===== src/rtl/mem_arbiter_if.sv =====
// mem_arbiter_if: requester and memory-side signals of mem_arbiter.
//   p0_* / p1_* : enable/write/addr/data in, ack/data out (per requester)
//   mem_*       : line handshake towards Data_Memory
// Modports: slave = arbiter side, master = requesters + memory side.
interface mem_arbiter_if #(
  parameter int ADDR_W = 32,
  parameter int LINE_W = 256
);
  logic              p0_enable_i, p0_write_i, p0_ack_o;
  logic [ADDR_W-1:0] p0_addr_i;
  logic [LINE_W-1:0] p0_data_i, p0_data_o;
  logic              p1_enable_i, p1_write_i, p1_ack_o;
  logic [ADDR_W-1:0] p1_addr_i;
  logic [LINE_W-1:0] p1_data_i, p1_data_o;
  logic              mem_enable_o, mem_write_o, mem_ack_i;
  logic [ADDR_W-1:0] mem_addr_o;
  logic [LINE_W-1:0] mem_data_o, mem_data_i;

  modport slave (
    input  p0_enable_i, p0_write_i, p0_addr_i, p0_data_i,
    input  p1_enable_i, p1_write_i, p1_addr_i, p1_data_i,
    input  mem_data_i, mem_ack_i,
    output p0_ack_o, p0_data_o, p1_ack_o, p1_data_o,
    output mem_enable_o, mem_write_o, mem_addr_o, mem_data_o
  );

  modport master (
    output p0_enable_i, p0_write_i, p0_addr_i, p0_data_i,
    output p1_enable_i, p1_write_i, p1_addr_i, p1_data_i,
    output mem_data_i, mem_ack_i,
    input  p0_ack_o, p0_data_o, p1_ack_o, p1_data_o,
    input  mem_enable_o, mem_write_o, mem_addr_o, mem_data_o
  );
endinterface


===== src/rtl/mem_arbiter.sv =====
// mem_arbiter: shares the Data_Memory line port between port 0 (dcache
// miss/write-back) and port 1 (instruction-fetch refill).
// Ports:
//   clk_i, rst_i : clock, synchronous active-high reset
//   bus          : mem_arbiter_if.slave (requester + memory handshakes)
//   busy_o       : state != IDLE
//   owner_o      : port of current/last grant
//   timeout_o    : sticky, a transaction spent TIMEOUT cycles in BUSY
// Build option: MEM_ARB_RR_EN selects round-robin on simultaneous requests;
// undefined gives fixed priority to port 0.
module mem_arbiter #(
  parameter int ADDR_W  = 32,
  parameter int LINE_W  = 256,
  parameter int TIMEOUT = 64
) (
  input  logic         clk_i,
  input  logic         rst_i,
  mem_arbiter_if.slave bus,
  output logic         busy_o,
  output logic         owner_o,
  output logic         timeout_o
);
  localparam int CNT_W = $clog2(TIMEOUT + 1);

  typedef enum logic [1:0] {IDLE, BUSY, DONE} state_t;

  state_t                   state_q, state_d;
  logic                     mem_en_q, mem_en_d, mem_wr_q, mem_wr_d;
  logic [ADDR_W-1:0]        mem_addr_q, mem_addr_d;
  logic [LINE_W-1:0]        mem_data_q, mem_data_d;
  logic                     owner_q, owner_d, tmo_q, tmo_d, win;
  logic [1:0]               ack_q, ack_d;
  logic [1:0][LINE_W-1:0]   rdat_q, rdat_d;
  logic [CNT_W-1:0]         cnt_q, cnt_d;
`ifdef MEM_ARB_RR_EN
  logic                     granted_q, granted_d;
`endif

  logic [1:0]               en, wr;
  logic [1:0][ADDR_W-1:0]   addr;
  logic [1:0][LINE_W-1:0]   wdat;

  assign en   = {bus.p1_enable_i, bus.p0_enable_i};
  assign wr   = {bus.p1_write_i,  bus.p0_write_i};
  assign addr = {bus.p1_addr_i,   bus.p0_addr_i};
  assign wdat = {bus.p1_data_i,   bus.p0_data_i};

  always_comb begin
    state_d    = state_q;
    mem_en_d   = mem_en_q;
    mem_wr_d   = mem_wr_q;
    mem_addr_d = mem_addr_q;
    mem_data_d = mem_data_q;
    owner_d    = owner_q;
    tmo_d      = tmo_q;
    ack_d      = '0;
    rdat_d     = rdat_q;
    cnt_d      = cnt_q;
    // port 0 wins unless only port 1 is asking
    win        = ~en[0];
`ifdef MEM_ARB_RR_EN
    granted_d  = granted_q;
    // both asking: alternate away from the last owner; very first grant goes to port 0
    if (&en) win = granted_q & ~owner_q;
`endif
    case (state_q)
      IDLE: if (|en) begin
        state_d    = BUSY;
        mem_en_d   = 1'b1;
        mem_wr_d   = wr[win];
        mem_addr_d = addr[win];
        mem_data_d = wdat[win];
        owner_d    = win;
        cnt_d      = '0;
`ifdef MEM_ARB_RR_EN
        granted_d  = 1'b1;
`endif
      end
      BUSY: if (bus.mem_ack_i) begin
        state_d         = DONE;
        mem_en_d        = 1'b0;
        ack_d[owner_q]  = 1'b1;
        rdat_d[owner_q] = mem_wr_q ? '0 : bus.mem_data_i;
      end else begin
        // cnt_q = BUSY cycles already completed; flag on the edge that completes the TIMEOUT-th
        if (cnt_q != CNT_W'(TIMEOUT)) cnt_d = cnt_q + 1'b1;
        if (cnt_q == CNT_W'(TIMEOUT - 1)) tmo_d = 1'b1;
      end
      // one dead cycle so the winner can drop its enable before the next grant
      DONE:    state_d = IDLE;
      default: state_d = IDLE;
    endcase
  end

  always_ff @(posedge clk_i) begin
    if (rst_i) begin
      state_q    <= IDLE;
      mem_en_q   <= 1'b0;
      mem_wr_q   <= 1'b0;
      mem_addr_q <= '0;
      mem_data_q <= '0;
      owner_q    <= 1'b0;
      tmo_q      <= 1'b0;
      ack_q      <= '0;
      rdat_q     <= '0;
      cnt_q      <= '0;
`ifdef MEM_ARB_RR_EN
      granted_q  <= 1'b0;
`endif
    end else begin
      state_q    <= state_d;
      mem_en_q   <= mem_en_d;
      mem_wr_q   <= mem_wr_d;
      mem_addr_q <= mem_addr_d;
      mem_data_q <= mem_data_d;
      owner_q    <= owner_d;
      tmo_q      <= tmo_d;
      ack_q      <= ack_d;
      rdat_q     <= rdat_d;
      cnt_q      <= cnt_d;
`ifdef MEM_ARB_RR_EN
      granted_q  <= granted_d;
`endif
    end
  end

  assign bus.mem_enable_o = mem_en_q;
  assign bus.mem_write_o  = mem_wr_q;
  assign bus.mem_addr_o   = mem_addr_q;
  assign bus.mem_data_o   = mem_data_q;
  assign bus.p0_ack_o     = ack_q[0];
  assign bus.p1_ack_o     = ack_q[1];
  assign bus.p0_data_o    = rdat_q[0];
  assign bus.p1_data_o    = rdat_q[1];
  assign busy_o           = (state_q != IDLE);
  assign owner_o          = owner_q;
  assign timeout_o        = tmo_q;
endmodule


===== src/flat_wrapper.sv =====
// flat-port wrapper written by rule: the top's interface ports become plain ports
module mem_arbiter_flat 
#(
  parameter int ADDR_W  = 32,
  parameter int LINE_W  = 256,
  parameter int TIMEOUT = 64
)
  (clk_i, rst_i, busy_o, owner_o, timeout_o, bus_p0_enable_i, bus_p0_write_i, bus_p0_addr_i, bus_p0_data_i, bus_p1_enable_i, bus_p1_write_i, bus_p1_addr_i, bus_p1_data_i, bus_mem_data_i, bus_mem_ack_i, bus_p0_ack_o, bus_p0_data_o, bus_p1_ack_o, bus_p1_data_o, bus_mem_enable_o, bus_mem_write_o, bus_mem_addr_o, bus_mem_data_o);
  mem_arbiter_if #(.ADDR_W(ADDR_W), .LINE_W(LINE_W)) bus_i ();
  input  logic clk_i;
  input  logic rst_i;
  output logic busy_o;
  output logic owner_o;
  output logic timeout_o;
  input wire logic [$bits(bus_i.p0_enable_i)-1:0] bus_p0_enable_i;
  input wire logic [$bits(bus_i.p0_write_i)-1:0] bus_p0_write_i;
  input wire logic [$bits(bus_i.p0_addr_i)-1:0] bus_p0_addr_i;
  input wire logic [$bits(bus_i.p0_data_i)-1:0] bus_p0_data_i;
  input wire logic [$bits(bus_i.p1_enable_i)-1:0] bus_p1_enable_i;
  input wire logic [$bits(bus_i.p1_write_i)-1:0] bus_p1_write_i;
  input wire logic [$bits(bus_i.p1_addr_i)-1:0] bus_p1_addr_i;
  input wire logic [$bits(bus_i.p1_data_i)-1:0] bus_p1_data_i;
  input wire logic [$bits(bus_i.mem_data_i)-1:0] bus_mem_data_i;
  input wire logic [$bits(bus_i.mem_ack_i)-1:0] bus_mem_ack_i;
  output wire logic [$bits(bus_i.p0_ack_o)-1:0] bus_p0_ack_o;
  output wire logic [$bits(bus_i.p0_data_o)-1:0] bus_p0_data_o;
  output wire logic [$bits(bus_i.p1_ack_o)-1:0] bus_p1_ack_o;
  output wire logic [$bits(bus_i.p1_data_o)-1:0] bus_p1_data_o;
  output wire logic [$bits(bus_i.mem_enable_o)-1:0] bus_mem_enable_o;
  output wire logic [$bits(bus_i.mem_write_o)-1:0] bus_mem_write_o;
  output wire logic [$bits(bus_i.mem_addr_o)-1:0] bus_mem_addr_o;
  output wire logic [$bits(bus_i.mem_data_o)-1:0] bus_mem_data_o;
  assign bus_i.p0_enable_i = bus_p0_enable_i;
  assign bus_i.p0_write_i = bus_p0_write_i;
  assign bus_i.p0_addr_i = bus_p0_addr_i;
  assign bus_i.p0_data_i = bus_p0_data_i;
  assign bus_i.p1_enable_i = bus_p1_enable_i;
  assign bus_i.p1_write_i = bus_p1_write_i;
  assign bus_i.p1_addr_i = bus_p1_addr_i;
  assign bus_i.p1_data_i = bus_p1_data_i;
  assign bus_i.mem_data_i = bus_mem_data_i;
  assign bus_i.mem_ack_i = bus_mem_ack_i;
  assign bus_p0_ack_o = bus_i.p0_ack_o;
  assign bus_p0_data_o = bus_i.p0_data_o;
  assign bus_p1_ack_o = bus_i.p1_ack_o;
  assign bus_p1_data_o = bus_i.p1_data_o;
  assign bus_mem_enable_o = bus_i.mem_enable_o;
  assign bus_mem_write_o = bus_i.mem_write_o;
  assign bus_mem_addr_o = bus_i.mem_addr_o;
  assign bus_mem_data_o = bus_i.mem_data_o;
  mem_arbiter #(.ADDR_W(ADDR_W), .LINE_W(LINE_W), .TIMEOUT(TIMEOUT)) u_core (.clk_i(clk_i), .rst_i(rst_i), .bus(bus_i), .busy_o(busy_o), .owner_o(owner_o), .timeout_o(timeout_o));
endmodule

===== config.mk =====
export PLATFORM = asap7
export DESIGN_NAME = mem_arbiter_flat
export DESIGN_NICKNAME = d
export VERILOG_FILES = /design/src/rtl/mem_arbiter_if.sv /design/src/rtl/mem_arbiter.sv /design/src/flat_wrapper.sv
export SDC_FILE = /design/constraint.sdc
export NUM_CORES = 2
export LEC_CHECK = 0
export BUFFER_PORTS_ARGS = -buffer_cell BUFx2_ASAP7_75t_R
export CAP_MARGIN = 25
export CORE_AREA = 0.8 0.8 55.6 55.8
export CORNER = WC
export DETAILED_ROUTE_END_ITERATION = 12
export DIE_AREA = 0 0 56.4 56.6
export HOLD_SLACK_MARGIN = 6.0
export PLACE_DENSITY = 0.52
export SYNTH_ARGS = -nofsm -noshare
export SYNTH_HDL_FRONTEND = slang
export SYNTH_SLANG_ARGS = --single-unit

===== constraint.sdc =====
# times in ps, capacitances in fF
create_clock -name clk_i -period 370 [get_ports clk_i]
set_clock_uncertainty 15 [all_clocks]
set_input_delay 74 -clock clk_i [delete_from_list [all_inputs] [get_ports clk_i]]
set_output_delay 74 -clock clk_i [all_outputs]
set_load 0.5 [all_outputs]

==> results.yml <==
drt:
  viasPerCell: 6.719
  wl_per_cell_um: 3.295
  first_pass_iters: 4
  drtIter0Drc: 1019
  vias: 55240
  wl_m2_um: 8457
  ant_nets: 0
  routed-wl-m4_um: 3296
  drcViolationCount: 0
  wl_m3_um: 13380
  top_layer: "M7"
  wl_um: 27090
timing:
  fin_ws_ps: -92.37
  relSlewSlack_pct: 47.97
  setup_violations: 1301
  fin_crit_sh_pct: 125.0
  fmaxAchievable_mhz: 2163
  rsz0062_at_grt: "true"
  max_slew.worst_pin.slew_ps: 166.5
  hold_viol_final: 0
  slew_viol_final: 0
  fin_tns_setup_ps: -59070
  finalCriticalPeriod_ps: 462.4
logic_synthesis:
  netlist_instances: 5066
  netlist_area_um2: 578.8
  yosysWarnings: 1
  netlist.area_leader.share_pct: 41.06
  ys_types: 26
  yosysTopAreaCell: "DFFHQNx1"
  synth_area_per_cell_um2: 0.1143
  yosysSeqAreaShare_pct: 41.06
  synth.area.top_cells: "DFFHQNx1 41%, AO21x1 12%, AND3x1 7.9%"
  ys_seq_elements: 815
  synth_fp_nets: 5905
global_routing:
  grt_pass1_wl_um: 36150
  first_global_vias: 51450
  grt_usage_pct: 9.732
  grt-ovfl-total: 0
  grt_max_degree: 74
clocking:
  cts_sinks: 815
  clock_latency_ps: 140
  numCtsBuffers: 52
  cts-root-buf: "BUFx16f"
  cts_tree: "done"
  clk_path_buf_depth: 3
  ctsHtreeMaxLevel: 2
  clk_pin_slew_worst_paths_ps: 22
setup_path:
  criticalPathCategory: "flop to flop"
  arrival_ps: 558
  worst_ep_required_time_ps: 466
  worstPathMaxFanout: 16
  cp-end-kind: "flop"
  startpoint_type: "flop"
power:
  p_leak_nw: 12140
  vdd_drop_max_v: 0.004231
  pwr_density_cell_nw_per_um2: 7136
placement:
  port_buffers: 1645
  dp_hpwl_um: 22300
  place.gp.congestion: 0.6447
  pre_cts_ws_ps: -122.8
run_status:
  failed_checks: "setup timing"
  status: "complete, but fails checks"
finish:
  area_growth_pct: 47.72
  fillers: 13390
  nNetsFinal: 8408
  drive_above_1_share_pct: 60.79
  antenna_cells: 0
floorplan:
  coreArea_um2: 3001
  die_area_um2: 3192
  num_rows: 203
  ios: 1646
  die_w_um: 56.40
  initial_core_util_pct: 19.29
  dieHeight_um: 56.60
worst_hold_path:
  hp-class: "input pin to flop"
run:
  drv_cap: 0
==> metrics by stage <==
stage / area [um2] / instances / hold slack [ps] / total power (W) / util (%)
after detailed placement: 722.2 / 6915 / 66.48 / 0.003721 / 24.06
after CTS: 851.8 / 8204 / 6.008 / 0.006121 / 28.38
after global placement: 722.2 / 6915 / 65.82 / 0.003716 / 24.06
after floorplan: 619.5 / 5066 / 61.29 / 0.003340 / -
final: 855.0 / 8222 / 23.18 / 0.006101 / 28.49
after global routing: 855.0 / 8222 / 13.53 / 0.006266 / 28.49
==> synth_stat cells, drive strengths merged <==
master	number
OR5	3
AO31	3
OA211	291
NOR2	6
OR2	289
AND2	291
AO21	805
AND4	2
INV	822
BUF	683
AO221	3
OR3	3
DFFHQN	815
OA21	2
AO211	1
OR4	5
AOI21	4
NAND2	514
OAI21	1
AND3	523
==> where the power goes <==
group,switching (W),internal (W)
Sequential,0.0000915,0.00227
Combinational,0.000655,0.000856
Clock,0.000833,0.00138
==> final timing paths <==
path / startpoint / cells past startpoint / slack (ps) / end
setup reg to reg: u_core.owner_o / 7 / -92 / u_core.bus.p1_data_o[152]
hold / removal: bus_mem_data_i[231] / 4 / 23 / u_core.bus.p1_data_o[231]
hold reg to reg: u_core.timeout_o / 1 / 66 / u_core.timeout_o
setup / recovery: u_core.owner_o / 7 / -92 / u_core.bus.p1_data_o[152]
==> cell families after synthesis <==
group	share of synthesized area [%]
AND/OR/NAND/NOR	24.77
buffers and inverters	15.77
AO/OA/AOI/OAI	18.40
flip-flops	41.06
==> cells in the final DEF (no fill, tap or decap), types with 118 or more instances in the layout <==
cell and count:
BUFx2 2866, INVx1 817, DFFHQNx1 814, AO21x1 802, AND3x1 523, NAND2x2 511
OA211x2 291, AND2x2 290, OR2x2 289, BUFx6f 118
==> area by class of cell <==
cell class / instances / area, um2 / share of cell area, %
timing repair buffer: 3132 / 252.2 / 29.50
tap: 611 / 17.82 / 2.084
clock inverter: 19 / 3.062 / 0.3581
inverter: 822 / 36.16 / 4.229
clock buffer: 77 / 28.31 / 3.312
multi-input combinational: 2746 / 279.8 / 32.72
sequential: 815 / 237.7 / 27.80
==> state kept, by name, indices dropped and copies added, names as in the netlist <==
register,cells
u_core.timeout_o,1
u_core.bus.mem_enable_o,1
u_core.ack_q,2
u_core.bus.mem_write_o,1
u_core.state_q,2
u_core.bus.p1_data_o,256
u_core.bus.mem_addr_o,32
u_core.bus.mem_data_o,256
u_core.cnt_q,7
u_core.bus.p0_data_o,256
u_core.owner_o,1
==> worst max-delay path: stages, from the launching register on <==
cell and delay (ps):
DFFHQNx1 83, BUFx3 37, OR4x2 79, BUFx6f 45, BUFx12f 46, BUFx2 48
NAND2x2 20, AND3x1 38
==> layer usage <==
metal  track usage [%]  vias to the layer above
M1                   -                    20700
M2               17.77                    29210
M3               20.93                     4230
M4               4.542                     1093
M5               4.094                       12
M6                   0                        2
M7             0.06184                        -
==> repair_timing <==
| action | CTS | global route |
|---|---|---|
| setup buffers | 15 | 19 |
| pin swaps | 5 | 11 |
| hold buffers | 1148 | 0 |
| gates resized for setup | 190 | 36 |
| gates cloned | 31 | 5 |
| hold endpoints to repair | 803 | 0 |
| endpoints found under the setup margin | 1602 | 1576 |
No activity file was read; power rests on OpenSTA's default activity.
